## config.mk

```make
export PLATFORM = asap7
export DESIGN_NAME = instr_issuer_flat
export DESIGN_NICKNAME = d
export VERILOG_FILES = /design/src/rtl/issuer_pkg.sv /design/src/rtl/instr_issuer_if.sv /design/src/rtl/issuer_pmem.sv /design/src/rtl/instr_issuer.sv /design/src/flat_wrapper.sv
export SDC_FILE = /design/constraint.sdc
export NUM_CORES = 1
export LEC_CHECK = 0
export BUFFER_PORTS_ARGS = -buffer_cell BUFx2_ASAP7_75t_R
export CAP_MARGIN = 20
export CORE_MARGIN = 2.5
export CORE_UTILIZATION = 69
export CORNER = BC
export CTS_BUF_LIST = BUFx8_ASAP7_75t_R
export CTS_CLUSTER_DIAMETER = 20
export CTS_CLUSTER_SIZE = 30
export DETAILED_ROUTE_END_ITERATION = 8
export PLACE_DENSITY = 0.95
export RECOVER_POWER = 25
export SLEW_MARGIN = 0
export SYNTH_ARGS = -nofsm -noshare
export SYNTH_HDL_FRONTEND = slang
export SYNTH_SLANG_ARGS = --single-unit
export TNS_END_PERCENT = 30
```

## constraint.sdc

```tcl
# times in ps, capacitances in fF
create_clock -name clk -period 640 [get_ports clk]
set_input_delay 64 -clock clk [delete_from_list [all_inputs] [get_ports clk]]
set_output_delay 64 -clock clk [all_outputs]
set_load 3 [all_outputs]
```

## src/rtl/issuer_pkg.sv

```systemverilog
// rtl/issuer_pkg.sv - shared types and constants for the instruction issuer
// Contents: issuer FSM state enum, 25-bit instruction field offsets,
// opcode constants and a field-extraction helper.
package issuer_pkg;

  localparam int INSTR_W = 25;

  typedef logic [INSTR_W-1:0] instr_t;

  typedef enum logic [2:0] {
    IDLE,
    FETCH,
    ISSUE,
    ACK,
    EXEC,
    DONE,
    ERR
  } state_t;

  // Instruction word layout: [24:22] opcode, [21:19] Rx, [18:16] Ry, [15:0] imm
  localparam int OPC_MSB = 24;
  localparam int OPC_LSB = 22;
  localparam int RX_MSB  = 21;
  localparam int RX_LSB  = 19;
  localparam int RY_MSB  = 18;
  localparam int RY_LSB  = 16;
  localparam int IMM_MSB = 15;
  localparam int IMM_LSB = 0;

  localparam logic [2:0] OP_LOAD = 3'b000;
  localparam logic [2:0] OP_MOV  = 3'b001;
  localparam logic [2:0] OP_ADD  = 3'b010;

  function automatic logic [2:0] instr_opcode(input instr_t w);
    return w[OPC_MSB:OPC_LSB];
  endfunction

endpackage

```

## src/rtl/instr_issuer_if.sv

```systemverilog
// rtl/instr_issuer_if.sv - issuer-to-processor instruction handshake bundle
// Signals: func (25-bit instruction), new_func (one-cycle issue strobe),
// cur_state (processor state code). master = issuer, slave = processor.
interface instr_issuer_if;
  import issuer_pkg::*;

  instr_t     func;
  logic       new_func;
  logic [4:0] cur_state;

  modport master (
    output func,
    output new_func,
    input  cur_state
  );

  modport slave (
    input  func,
    input  new_func,
    output cur_state
  );

endinterface

```

## src/rtl/issuer_pmem.sv

```systemverilog
// rtl/issuer_pmem.sv - DEPTH x 25 program buffer, synchronous write, registered read
// Ports: clk; wr_en/wr_addr/wr_data write port (gated by the caller);
// rd_addr read address, rd_data registered read data (one cycle latency).
module issuer_pmem
  import issuer_pkg::*;
#(
  parameter int DEPTH = 32,
  parameter int AW    = 5
) (
  input  logic          clk,
  input  logic          wr_en,
  input  logic [AW-1:0] wr_addr,
  input  instr_t        wr_data,
  input  logic [AW-1:0] rd_addr,
  output instr_t        rd_data
);

  instr_t mem [DEPTH];

  always_ff @(posedge clk) begin
    if (wr_en) begin
      mem[wr_addr] <= wr_data;
    end
    rd_data <= mem[rd_addr];
  end

endmodule

```

## src/rtl/instr_issuer.sv

```systemverilog
// rtl/instr_issuer.sv - issues buffered instructions to the processor one at a time
// Ports: clk, resetn (sync, active-low); wr_en/wr_addr/wr_data program load;
// start/len run request; bus (master: func, new_func out, cur_state in);
// busy, done (pulse), error (sticky timeout), pc (current instruction index).
module instr_issuer
  import issuer_pkg::*;
#(
  parameter int         DEPTH     = 32,
  parameter int         AW        = 5,
  parameter logic [4:0] WAIT_CODE = 5'b00000,
  parameter int         TIMEOUT   = 64
) (
  input  logic                 clk,
  input  logic                 resetn,
  input  logic                 wr_en,
  input  logic [AW-1:0]        wr_addr,
  input  instr_t               wr_data,
  input  logic                 start,
  input  logic [AW:0]          len,
  instr_issuer_if.master       bus,
  output logic                 busy,
  output logic                 done,
  output logic                 error,
  output logic [AW-1:0]        pc
);

  localparam int            CW      = $clog2(TIMEOUT + 1);
  localparam logic [AW:0]   DEPTH_L = (AW+1)'(DEPTH);
  localparam logic [AW:0]   LEN_ONE = (AW+1)'(1);
  localparam logic [AW-1:0] PC_ONE  = AW'(1);
  localparam logic [CW-1:0] TO_ONE  = CW'(1);
  localparam logic [CW-1:0] TO_LAST = CW'(TIMEOUT - 1);
  localparam logic [CW-1:0] TO_MAX  = CW'(TIMEOUT);

  state_t        state;
  state_t        next_state;
  logic [AW:0]   len_q;
  logic [CW-1:0] tmo_cnt;
  instr_t        func_q;
  instr_t        rd_data;
  logic          is_wait;
  logic          is_last;
  logic          tmo_hit;

  // pc always addresses the buffer; the read registered at the end of FETCH
  // is the word presented during ISSUE.
  issuer_pmem #(
    .DEPTH (DEPTH),
    .AW    (AW)
  ) u_pmem (
    .clk     (clk),
    .wr_en   (wr_en && !busy),
    .wr_addr (wr_addr),
    .wr_data (wr_data),
    .rd_addr (pc),
    .rd_data (rd_data)
  );

  assign is_wait = (bus.cur_state == WAIT_CODE);
  // Widened compare so len_q == DEPTH ends at DEPTH-1 rather than wrapping pc.
  assign is_last = ({1'b0, pc} == (len_q - LEN_ONE));
  // tmo_cnt counts cycles already spent in the state; this is the TIMEOUT-th.
  assign tmo_hit = (tmo_cnt >= TO_LAST);

  always_comb begin
    next_state = state;
    unique case (state)
      IDLE: begin
        if (start) begin
          next_state = (len == '0) ? DONE : FETCH;
        end
      end
      FETCH: next_state = ISSUE;
      ISSUE: next_state = ACK;
      ACK: begin
        if (!is_wait) begin
          next_state = EXEC;
        end else if (tmo_hit) begin
          next_state = ERR;
        end
      end
      EXEC: begin
        if (is_wait) begin
          next_state = is_last ? DONE : FETCH;
        end else if (tmo_hit) begin
          next_state = ERR;
        end
      end
      DONE:    next_state = IDLE;
      ERR:     next_state = IDLE;
      default: next_state = IDLE;
    endcase
  end

  always_ff @(posedge clk) begin
    if (!resetn) begin
      state   <= IDLE;
      pc      <= '0;
      len_q   <= '0;
      tmo_cnt <= '0;
      func_q  <= '0;
      error   <= 1'b0;
    end else begin
      state <= next_state;

      if (next_state != state) begin
        tmo_cnt <= '0;
      end else if (tmo_cnt != TO_MAX) begin
        tmo_cnt <= tmo_cnt + TO_ONE;
      end

      if (state == IDLE && start && len != '0) begin
        pc    <= '0;
        len_q <= (len > DEPTH_L) ? DEPTH_L : len;
        error <= 1'b0;
      end

      if (state == EXEC && is_wait && !is_last) begin
        pc <= pc + PC_ONE;
      end

      // Capture the issued word so it stays on func through ACK/EXEC and after.
      if (state == ISSUE) begin
        func_q <= rd_data;
      end

      if (next_state == ERR) begin
        func_q <= '0;
        error  <= 1'b1;
      end
    end
  end

  assign bus.func     = (state == ISSUE) ? rd_data : func_q;
  assign bus.new_func = (state == ISSUE);
  assign busy         = !(state == IDLE || state == DONE);
  assign done         = (state == DONE);

endmodule

```

## src/flat_wrapper.sv

```systemverilog
// flat-port wrapper written by rule: the top's interface ports become plain ports
module instr_issuer_flat import issuer_pkg::*;
#(
  parameter int         DEPTH     = 32,
  parameter int         AW        = 5,
  parameter logic [4:0] WAIT_CODE = 5'b00000,
  parameter int         TIMEOUT   = 64
)
  (clk, resetn, wr_en, wr_addr, wr_data, start, len, busy, done, error, pc, bus_func, bus_new_func, bus_cur_state);
  instr_issuer_if bus_i ();
  input  logic clk;
  input  logic resetn;
  input  logic wr_en;
  input  logic [AW-1:0] wr_addr;
  input  instr_t wr_data;
  input  logic start;
  input  logic [AW:0] len;
  output logic busy;
  output logic done;
  output logic error;
  output logic [AW-1:0] pc;
  output wire logic [$bits(bus_i.func)-1:0] bus_func;
  output wire logic [$bits(bus_i.new_func)-1:0] bus_new_func;
  input wire logic [$bits(bus_i.cur_state)-1:0] bus_cur_state;
  assign bus_func = bus_i.func;
  assign bus_new_func = bus_i.new_func;
  assign bus_i.cur_state = bus_cur_state;
  instr_issuer #(.DEPTH(DEPTH), .AW(AW), .WAIT_CODE(WAIT_CODE), .TIMEOUT(TIMEOUT)) u_core (.clk(clk), .resetn(resetn), .wr_en(wr_en), .wr_addr(wr_addr), .wr_data(wr_data), .start(start), .len(len), .bus(bus_i), .busy(busy), .done(done), .error(error), .pc(pc));
endmodule
```

# == After elaboration in Yosys (flattened, before gate mapping) ==
# Memory sizes are Yosys's and may differ from the RTL's. A register that Yosys moved wholly into a read port is not among the register bits.
# Index checks and enable logic that the tools add are counted.
# totals
reg_bits,47
ramBits,800
inputBits,45
output_inout_bits,34
wordCells,53
memories,1
# memory_table
memory,words,width,rd,rd_ports_with_merged_regs,write_ports,line,text
u_core.u_pmem.mem,32,25,1,1,1,issuer_pmem.sv:18,instr_t mem [DEPTH];
# op_classes
addsub,3
order_cmp,2
n_eq_ne,9
muxes,15
n_bitwise,1
reduce_logical,16
# ops
cell,count
25-bit two-way mux,1
3-bit two-way mux,6
3-bit case mux with 5 select lines,1
5-bit two-way mux,2
3-bit equality test (second input constant),3
7-bit by 1-bit adder with 7-bit output (second input constant),1
7-bit by 6-bit greater-or-equal comparator with 1-bit output (second input constant),1
7-bit inequality test (second input constant),1
3-bit by 2-bit equality test with 1-bit output (second input constant),2
5-bit by 6-bit equality test with 1-bit output,1
6-bit > comparator (second input constant),1
6-bit zero test,1
6-bit two-way mux,1
6-bit nonzero test,1
6-bit by 1-bit subtractor with 6-bit output (second input constant),1
5-bit by 1-bit adder with 5-bit output (second input constant),1
1-bit logical AND,5
5-bit zero test,1
1-bit two-way mux,4
2-bit nonzero test,2
2-bit OR reduction,2
3-bit by 1-bit equality test with 1-bit output (second input constant),1
3-bit zero test,1
3-bit inequality test,1
other kinds (3),4

# == Logic depth before layout (Yosys ltp) ==
# Gate-level depths: netlist (run 1).
# logic_depth
depth_word,7
mapped_depth,10
ltp_nobuf,7

# == Cells and area by module ==
# From an unflattened synthesis (run 1), not the netlist that was laid out.
# unflattened
cells_unflattened,4445
hier_area_um2,571.565
# modules_own_cells
mod,n_inst,cells_each,area_per_inst_um2,seq_area_each_um2
issuer_pmem,1,4173,535.421,240.570
instr_issuer,1,272,36.144,13.705

# == Worst setup path before layout (run 1) ==
# No wires, ideal clock.
# synth_path
path_kind,reg-to-output
start,register u_core.state[2]
end,output bus_func[16]
arrival_ps,190.2
required_ps,576.0
setup_slack_ps,385.8
stages_incl_launch_ff,9
n_path_buf,3
path_cell_list,DFFHQNx1 > INVx1 > OR3x1 > BUFx3 > INVx2 > BUFx3 > BUFx4f > AND2x2 > AOI21x1
# synth_via
elab_chain_cells,2
# synth_rtl
element,line,text
from (decl),instr_issuer.sv:35,state_t state;
from (signal assigned),instr_issuer.sv:104,state <= next_state;
3-bit by 2-bit equality test with 1-bit output,--,
named net bus_new_func,flat_wrapper.sv:23,output wire logic [$bits(bus_i.new_func)-1:0] bus_new_func;
25-bit two-way mux,instr_issuer.sv:134,assign bus.func = (state == ISSUE) ? rd_data : func_q;
to (decl),flat_wrapper.sv:22,output wire logic [$bits(bus_i.func)-1:0] bus_func;
# The timed path passes the listed nets, and every way through them passes these cells.

# == Worst setup path in the final report (run 1) ==
# layout_path
start,register u_core.state[2]
end,output bus_func[0]
# layout_via
elab_chain_cells,2
# layout_rtl
element,line
3-bit by 2-bit equality test with 1-bit output,instr_issuer.sv:134
25-bit two-way mux,instr_issuer.sv:134
# Every way passes these cells.

==> results of run 1 <==
-- state kept, by name, summed over array words and instances, names as in the netlist --
name and cells:
u_core.func_q 25, u_core.tmo_cnt 7, u_core.u_pmem.rd_data 25, u_core.u_pmem.mem 800, u_core.state 3, u_core.len_q 6, u_core.error 1, u_core.pc 5
-- critical path: cells and delay by family (launching register included) --
| family | cells | cell delay (ps) |
|---|---|---|
| compound gates | 1 | 10 |
| buf+inv | 4 | 183 |
| flops | 1 | 56 |
| simple gates | 2 | 57 |
-- final timing paths --
check	slack, ps	endpoint
worst max register to register	223	u_core.u_pmem.mem[11][9]
worst min register to register	47	u_core.u_pmem.mem[1][0]
worst min-delay path	13	u_core.len_q[5]
worst max-delay path	180	bus_func[0]
-- layout make-up --
cell class                 instances  share of cell area (%)
clock inverter                     7                   0.142
clock buffer                      37                    1.12
multi-input combinational       3005                    48.5
sequential                       872                    44.1
inverter                         408                    3.11
tap                              268                    1.36
timing repair buffer             110                    1.65
-- routing by layer --
metal | vias up | global-route usage (%) | routed length [um]
M1 | 14900 | - | -
M2 | 21000 | 28.2 | 3980
M3 | 3065 | 24.8 | 5800
M4 | 172 | 3.10 | 1930
M5 | 2 | 1.25 | 165
M6 | 0 | 0 | 0
M7 | - | 0 | 0
-- cell families after synthesis --
family                 Yosys count  synth area share [%]
AND/OR/NAND/NOR               1637                  25.0
AO/OA/AOI/OAI                 1361                  22.6
flip-flops                     872                  43.2
buffers and inverters          832                  8.96
XOR/XNOR                         7                 0.198
-- metrics by stage --
| stage | instance area, um^2 | std cells | power (W) |
|---|---|---|---|
| after floorplan | 588 | 4709 | 0.00537 |
| after global placement | 570 | 4660 | 0.00549 |
| after detailed placement | 571 | 4662 | 0.00554 |
| after CTS | 578 | 4706 | 0.00635 |
| after global routing | 576 | 4707 | 0.00654 |
| final | 576 | 4707 | 0.00638 |
-- cell usage in the layout, fill, tap and decap left out, types with 2 or more instances in the layout --
cell type    n
DFFHQNx3     2
OR3x1      198
NAND2x1    390
OA211x2    387
XNOR2x1      3
AOI21x1     46
AND2x4      20
BUFx3       18
AND3x1     108
INVx3        2
OA21x2      48
AO32x1       6
AOI211x1     2
NOR2x1     802
AND4x1      17
AND2x2      85
XNOR2x2      3
INVx2        2
DFFHQNx1   870
OAI21x1      4
OR4x1        3
BUFx6f      10
BUFx2       80
INVx1      410
AO21x1     865
BUFx16f      2
BUFx8       37
OR2x2        7
OR5x1        2
NAND3x1      2
-- power groups by stage --
stage          Combinational (W)  Sequential, W  Clock (W)
5_1_grt                  0.00192        0.00368   0.000929
6_report                 0.00184        0.00365   0.000889
3_5_place_dp             0.00182        0.00372          0
2_1_floorplan            0.00170        0.00367          0
4_1_cts                  0.00183        0.00364   0.000880
3_3_place_gp             0.00178        0.00372          0
==> results.json, run 1 <==
{
  "run_status": "complete, but fails checks",
  "failed_checks": "capacitance limit, slew limit",
  "area_growth_pct": -1.99,
  "ys_seq_elements": 872,
  "criticalPathCategory": "reg2out",
  "layout-drive-gt1-share_pct": 15.9,
  "multi_input_area_um2": 279,
  "synth.area.top_cells": "DFFHQNx1, AO21x1, NOR2x1, OA211x2, NAND2x1",
  "antennaDiodeCount": 0,
  "post-place-ws_ps": 301,
  "p_seq_share_pct": 57.2,
  "switching_power_w": 0.00181,
  "setup-violations-final": 0,
  "reg2reg_from": "u_core.state[0]",
  "power_frac_clock_pct": 13.9,
  "fin_util_pct": 68.5,
  "p_int_w": 0.00456,
  "synth_top_area_share_pct": 43.2,
  "worst_hold_path_type": "in2reg",
  "hold_slack_ps": 13.0,
  "postCtsHoldBufs": 0,
  "synth_ff_type": "DFFHQNx1",
  "routedWlPerCell_um": 2.52,
  "grt_first_pass_wirelength_um": 18100,
  "place.gp.congestion": 0.561,
  "dr.pass1.iters": 6,
  "ir_drop_mv": 3.45,
  "slowest_delay_ps": 89,
  "report.final.slew_viol_count": 306,
  "grt_start_max_net_pins": 129,
  "synthMostInstantiatedCell": "DFFHQNx1",
  "post_cts_resized": 0,
  "synth_seq_area_share_pct": 43.2,
  "crit_fanout": 29,
  "tritoncts": "built",
  "startpoint_type": "flop",
  "min_period_ps": 460,
  "port-buffer-count": 78,
  "hp-start": "len[5]",
  "path_clk_slew_ps": 26,
  "initial_core_util_pct": 69.9,
  "ys_async_sr_fraction_pct": 0,
  "max_freq_mhz": 2170,
  "drc": 0,
  "syn-num-nets": 4754,
  "p_per_area_nw_per_um2": 11100,
  "crit_path_end_kind": "output port",
  "vias": 39100,
  "track_usage_pct": 11.9,
  "synth_top_area_cell": "DFFHQNx1",
  "crit_chain": "INVx1, OR3x1, BUFx2, INVx1, AND2x2, AOI21x1, BUFx2",
  "fin_nets": 4477,
  "rsz0062_at_grt": "false",
  "p_leak_nw": 348,
  "period_share_pct": 71.9,
  "drtAntennaViolNets": 0,
  "cts_buffers": 35,
  "clock_skew_ps": 6.94,
  "fp-row-count": 107,
  "ios": 79,
  "arrival_ps": 396,
  "tightest_slew_ps": 404,
  "clockBufferDepth": 3,
  "fp.dieW_um": 34.2,
  "hold_depth": 2,
  "hpwlAfterDp_um": 6760,
  "seqCellArea_um2": 254,
  "setup_ws_ps": 180,
  "combPwrFrac_pct": 28.8,
  "ff2ff_path_depth": 6,
  "worstSkewPairLatency_ps": 71,
  "h-tree-depth": 2,
  "postCtsSetupRepairBufs": 0,
  "avgSynthCellArea_um2": 0.125,
  "routed_wl_um": 11900,
  "slowest_stage": "INVx1",
  "core_area_um2": 841,
  "finalHoldViolCount": 0,
  "fillers": 3836,
  "syn_inst": 4709,
  "yosysUniqueCellTypes": 34,
  "relSlewSlack_pct": -26.1,
  "fin_tns_setup_ps": 0,
  "ys.warnings.count": 1,
  "critPathLaunch": "u_core.state[2]",
  "grt-ovfl-total": 0,
  "ys_top_cells_by_count": "DFFHQNx1, AO21x1, NOR2x1",
  "die_h_um": 34.2,
  "cts_root_buf": "BUFx8",
  "synth_area_um2": 588,
  "drv_cap": 5,
  "viasPerCell": 8.30,
  "grt_pass1_vias": 34300,
  "cp.required_ps": 576,
  "die_area_um2": 1170,
  "p_sw_share_pct": 28.4,
  "clkSinkCount": 872,
  "drt-initial-drc-count": 1077
}
Power figures use the tool's default switching activity.
==> run 2, diff against run 1 <==
--- a/config.mk
+++ b/config.mk
@@ -5,16 +5,17 @@
 export SDC_FILE = /design/constraint.sdc
 export NUM_CORES = 1
 export LEC_CHECK = 0
+export ABC_AREA = 1
 export BUFFER_PORTS_ARGS = -buffer_cell BUFx2_ASAP7_75t_R
 export CAP_MARGIN = 20
 export CORE_MARGIN = 2.5
-export CORE_UTILIZATION = 69
+export CORE_UTILIZATION = 58
 export CORNER = BC
 export CTS_BUF_LIST = BUFx8_ASAP7_75t_R
 export CTS_CLUSTER_DIAMETER = 20
 export CTS_CLUSTER_SIZE = 30
 export DETAILED_ROUTE_END_ITERATION = 8
-export PLACE_DENSITY = 0.95
+export PLACE_DENSITY = 0.9
 export RECOVER_POWER = 25
 export SLEW_MARGIN = 0
 export SYNTH_ARGS = -nofsm -noshare
==> constraint.sdc (replaced) <==
# times in ps, capacitances in fF
create_clock -name clk -period 390 [get_ports clk]
set_input_delay 39 -clock clk [delete_from_list [all_inputs] [get_ports clk]]
set_output_delay 39 -clock clk [all_outputs]
set_load 3 [all_outputs]
==> run 2 against run 1 <==
The run now ends clean. Worst hold slack got worse by 12 ps. Critical path depth unchanged. Global-route usage decreased by 0.92 points. Non-clock buffer count increased by 59. Sequential cell count unchanged. Utilization decreased by 10 points. Die area increased by 18%. Power increased by 37%. Sequential share of layout area decreased by 1.6 points. Final area increased by 3.8%. Synthesized area increased by 1.9%. First-iteration DRC count decreased by 11%. Critical path type is now reg2reg.
==> results.json, run 2 <==
{
  "run_status": "finished, final reports clean",
  "ys_seq_elements": 872,
  "ir_drop_mv": 7.21,
  "p_per_area_nw_per_um2": 14600,
  "drtAntennaViolNets": 0,
  "ios": 79,
  "crit_chain": "INVx1, OA22x2, NOR2x1, AND2x2, NAND2x1, BUFx3, OA21x2",
  "synth_top_area_share_pct": 42.4,
  "postCtsSetupRepairBufs": 0,
  "startpoint_type": "flop",
  "grt_start_max_net_pins": 110,
  "synth_seq_area_share_pct": 42.4,
  "largestRegisters": "u_core.u_pmem.mem: 800 flops, u_core.func_q: 25 flops, u_core.u_pmem.rd_data: 25 flops",
  "m3_length_um": 6470,
  "drv_cap": 0,
  "tightest_slew_ps": 254,
  "period_share_pct": 91.8,
  "relSlewSlack_pct": 20.6,
  "clock_skew_ps": 10.5,
  "fp-row-count": 118,
  "synth_ff_type": "DFFHQNx1",
  "routed_wl_um": 13100,
  "antennaDiodeCount": 0,
  "tritoncts": "built",
  "worst_hold_path_type": "in2reg",
  "post-place-ws_ps": 84.0,
  "die_h_um": 37.1,
  "place.gp.congestion": 0.578,
  "area_growth_pct": -0.224,
  "dr.pass1.iters": 5,
  "cts_buffers": 35,
  "syn_inst": 4622,
  "path_clk_slew_ps": 41,
  "grt_first_pass_wirelength_um": 19700,
  "h-tree-depth": 2,
  "port-buffer-count": 78,
  "finalHoldViolCount": 0,
  "grt_pass1_vias": 35400,
  "fin_nets": 4468,
  "yosysUniqueCellTypes": 39,
  "synth.area.top_cells": "DFFHQNx1, OA21x2, NAND2x1, AO21x1, NOR2x1",
  "ys_async_sr_fraction_pct": 0,
  "max_freq_mhz": 2790,
  "fin_area_um2": 598,
  "arrival_ps": 420,
  "p_leak_nw": 377,
  "ys.warnings.count": 1,
  "drt-initial-drc-count": 955,
  "ff2ff_path_depth": 7,
  "top_register": "u_core.u_pmem.mem",
  "die_area_um2": 1380,
  "cts_root_buf": "BUFx8",
  "dpl_cell_area_um2": 592,
  "ys_top_cells_by_count": "DFFHQNx1, OA21x2, NAND2x1",
  "wl_m2_um": 4450,
  "seqCellArea_um2": 254,
  "vias": 39800,
  "slowest_stage": "NAND2x1",
  "post_cts_resized": 0,
  "criticalPathCategory": "reg2reg",
  "cp.buffers_inverters": 2,
  "grt-ovfl-total": 0,
  "layout_common_cells": "DFFHQNx1, OA21x2, NAND2x1",
  "synth_area_um2": 599,
  "viasPerCell": 8.43,
  "report.final.slew_viol_count": 0,
  "multi_input_area_um2": 296,
  "setup-violations-final": 0,
  "crit_fanout": 27,
  "hpwlAfterDp_um": 8100,
  "crit_path_end_kind": "flop",
  "final_common_cell": "DFFHQNx1",
  "fp.dieW_um": 37.1,
  "setup_ws_ps": 31.9,
  "wl_m4_um": 1920,
  "routedWlPerCell_um": 2.78,
  "worst-path-stages": 7,
  "rsz0062_at_grt": "false",
  "slowest_delay_ps": 101,
  "worstSkewPairLatency_ps": 78,
  "min_period_ps": 358,
  "initial_core_util_pct": 58.7,
  "syn-num-nets": 4667,
  "synthMostInstantiatedCell": "DFFHQNx1",
  "core_area_um2": 1020,
  "clkSinkCount": 872,
  "fillers": 4778,
  "clockBufferDepth": 3,
  "fin_util_pct": 58.5,
  "layout-drive-gt1-share_pct": 24.5,
  "largest_register_ffs": 800,
  "synth_top_area_cell": "DFFHQNx1",
  "track_usage_pct": 10.9,
  "critPathTopFamily": "simple AND/OR/NAND/NOR gates",
  "fin_tns_setup_ps": 0,
  "hold_depth": 3,
  "drc": 0,
  "cp.required_ps": 452,
  "avgSynthCellArea_um2": 0.130
}
==> run 2: area by class of cell <==
type	count	share of cell area (%)
Sequential cell	872	42.5
Clock inverter	10	0.173
Tap cell	296	1.44
Timing Repair Buffer	169	2.65
Multi-Input combinational cell	2972	49.4
Clock buffer	35	1.02
Inverter	373	2.76
==> run 2: path summary, 6_finish.rpt <==
path	start	to	slack [ps]
setup / recovery	u_core.state[1]	u_core.u_pmem.mem[29][6]	32
hold / removal	wr_data[16]	u_core.u_pmem.mem[4][16]	0.6
hold reg to reg	u_core.u_pmem.mem[29][12]	u_core.u_pmem.mem[29][12]	45
setup reg to reg	u_core.state[1]	u_core.u_pmem.mem[29][6]	32
==> run 2: where the power goes <==
group          total [W]  leakage, nW  internal (W)  switching, W
clock network    0.00146         5.91      0.000432       0.00103
logic            0.00221          245       0.00122      0.000990
registers        0.00509          126       0.00464      0.000446
total            0.00876          377       0.00629       0.00246
==> run 2: what timing repair did <==
action / CTS / global route
hold buffers: 12 / 0
setup endpoints to repair: 0 / 0
hold endpoints to repair: 18 / 0
==> run 2: through the flow <==
stage | hold slack (ps) | power [W] | cells
2_1_floorplan | 41.3 | 0.00720 | 4622
3_3_place_gp | 43.9 | 0.00738 | 4670
3_5_place_dp | 44.1 | 0.00742 | 4670
4_1_cts | 0.293 | 0.00874 | 4727
5_1_grt | 1.11 | 0.00895 | 4727
6_report | 0.560 | 0.00876 | 4727
==> run 2: kinds of logic (layout without fill, tap and decap cells) <==
family / count (synthesis) / after routing / synth area share (%)
buf+inv: 778 / 587 / 8.29
xor+xnor: 11 / 11 / 0.297
flops: 872 / 872 / 42.4
compound gates: 1604 / 1604 / 28.4
simple gates: 1357 / 1357 / 20.6
==> run 2: tightest hold or removal path: cells and delay by family <==
kind | cells | cell delay, ps
and+or+nand+nor | 2 | 19
buffers and inverters | 1 | 24
==> run 2: layer usage <==
layer | up-vias | global-route usage, % | part of all wire (%)
M1 | 14700 | - | -
M2 | 21800 | 25.9 | 34
M3 | 3004 | 23.1 | 49
M4 | 241 | 2.30 | 15
M5 | 4 | 1.57 | 2.1
M6 | 0 | 0 | 0.030
M7 | - | 0 | 0
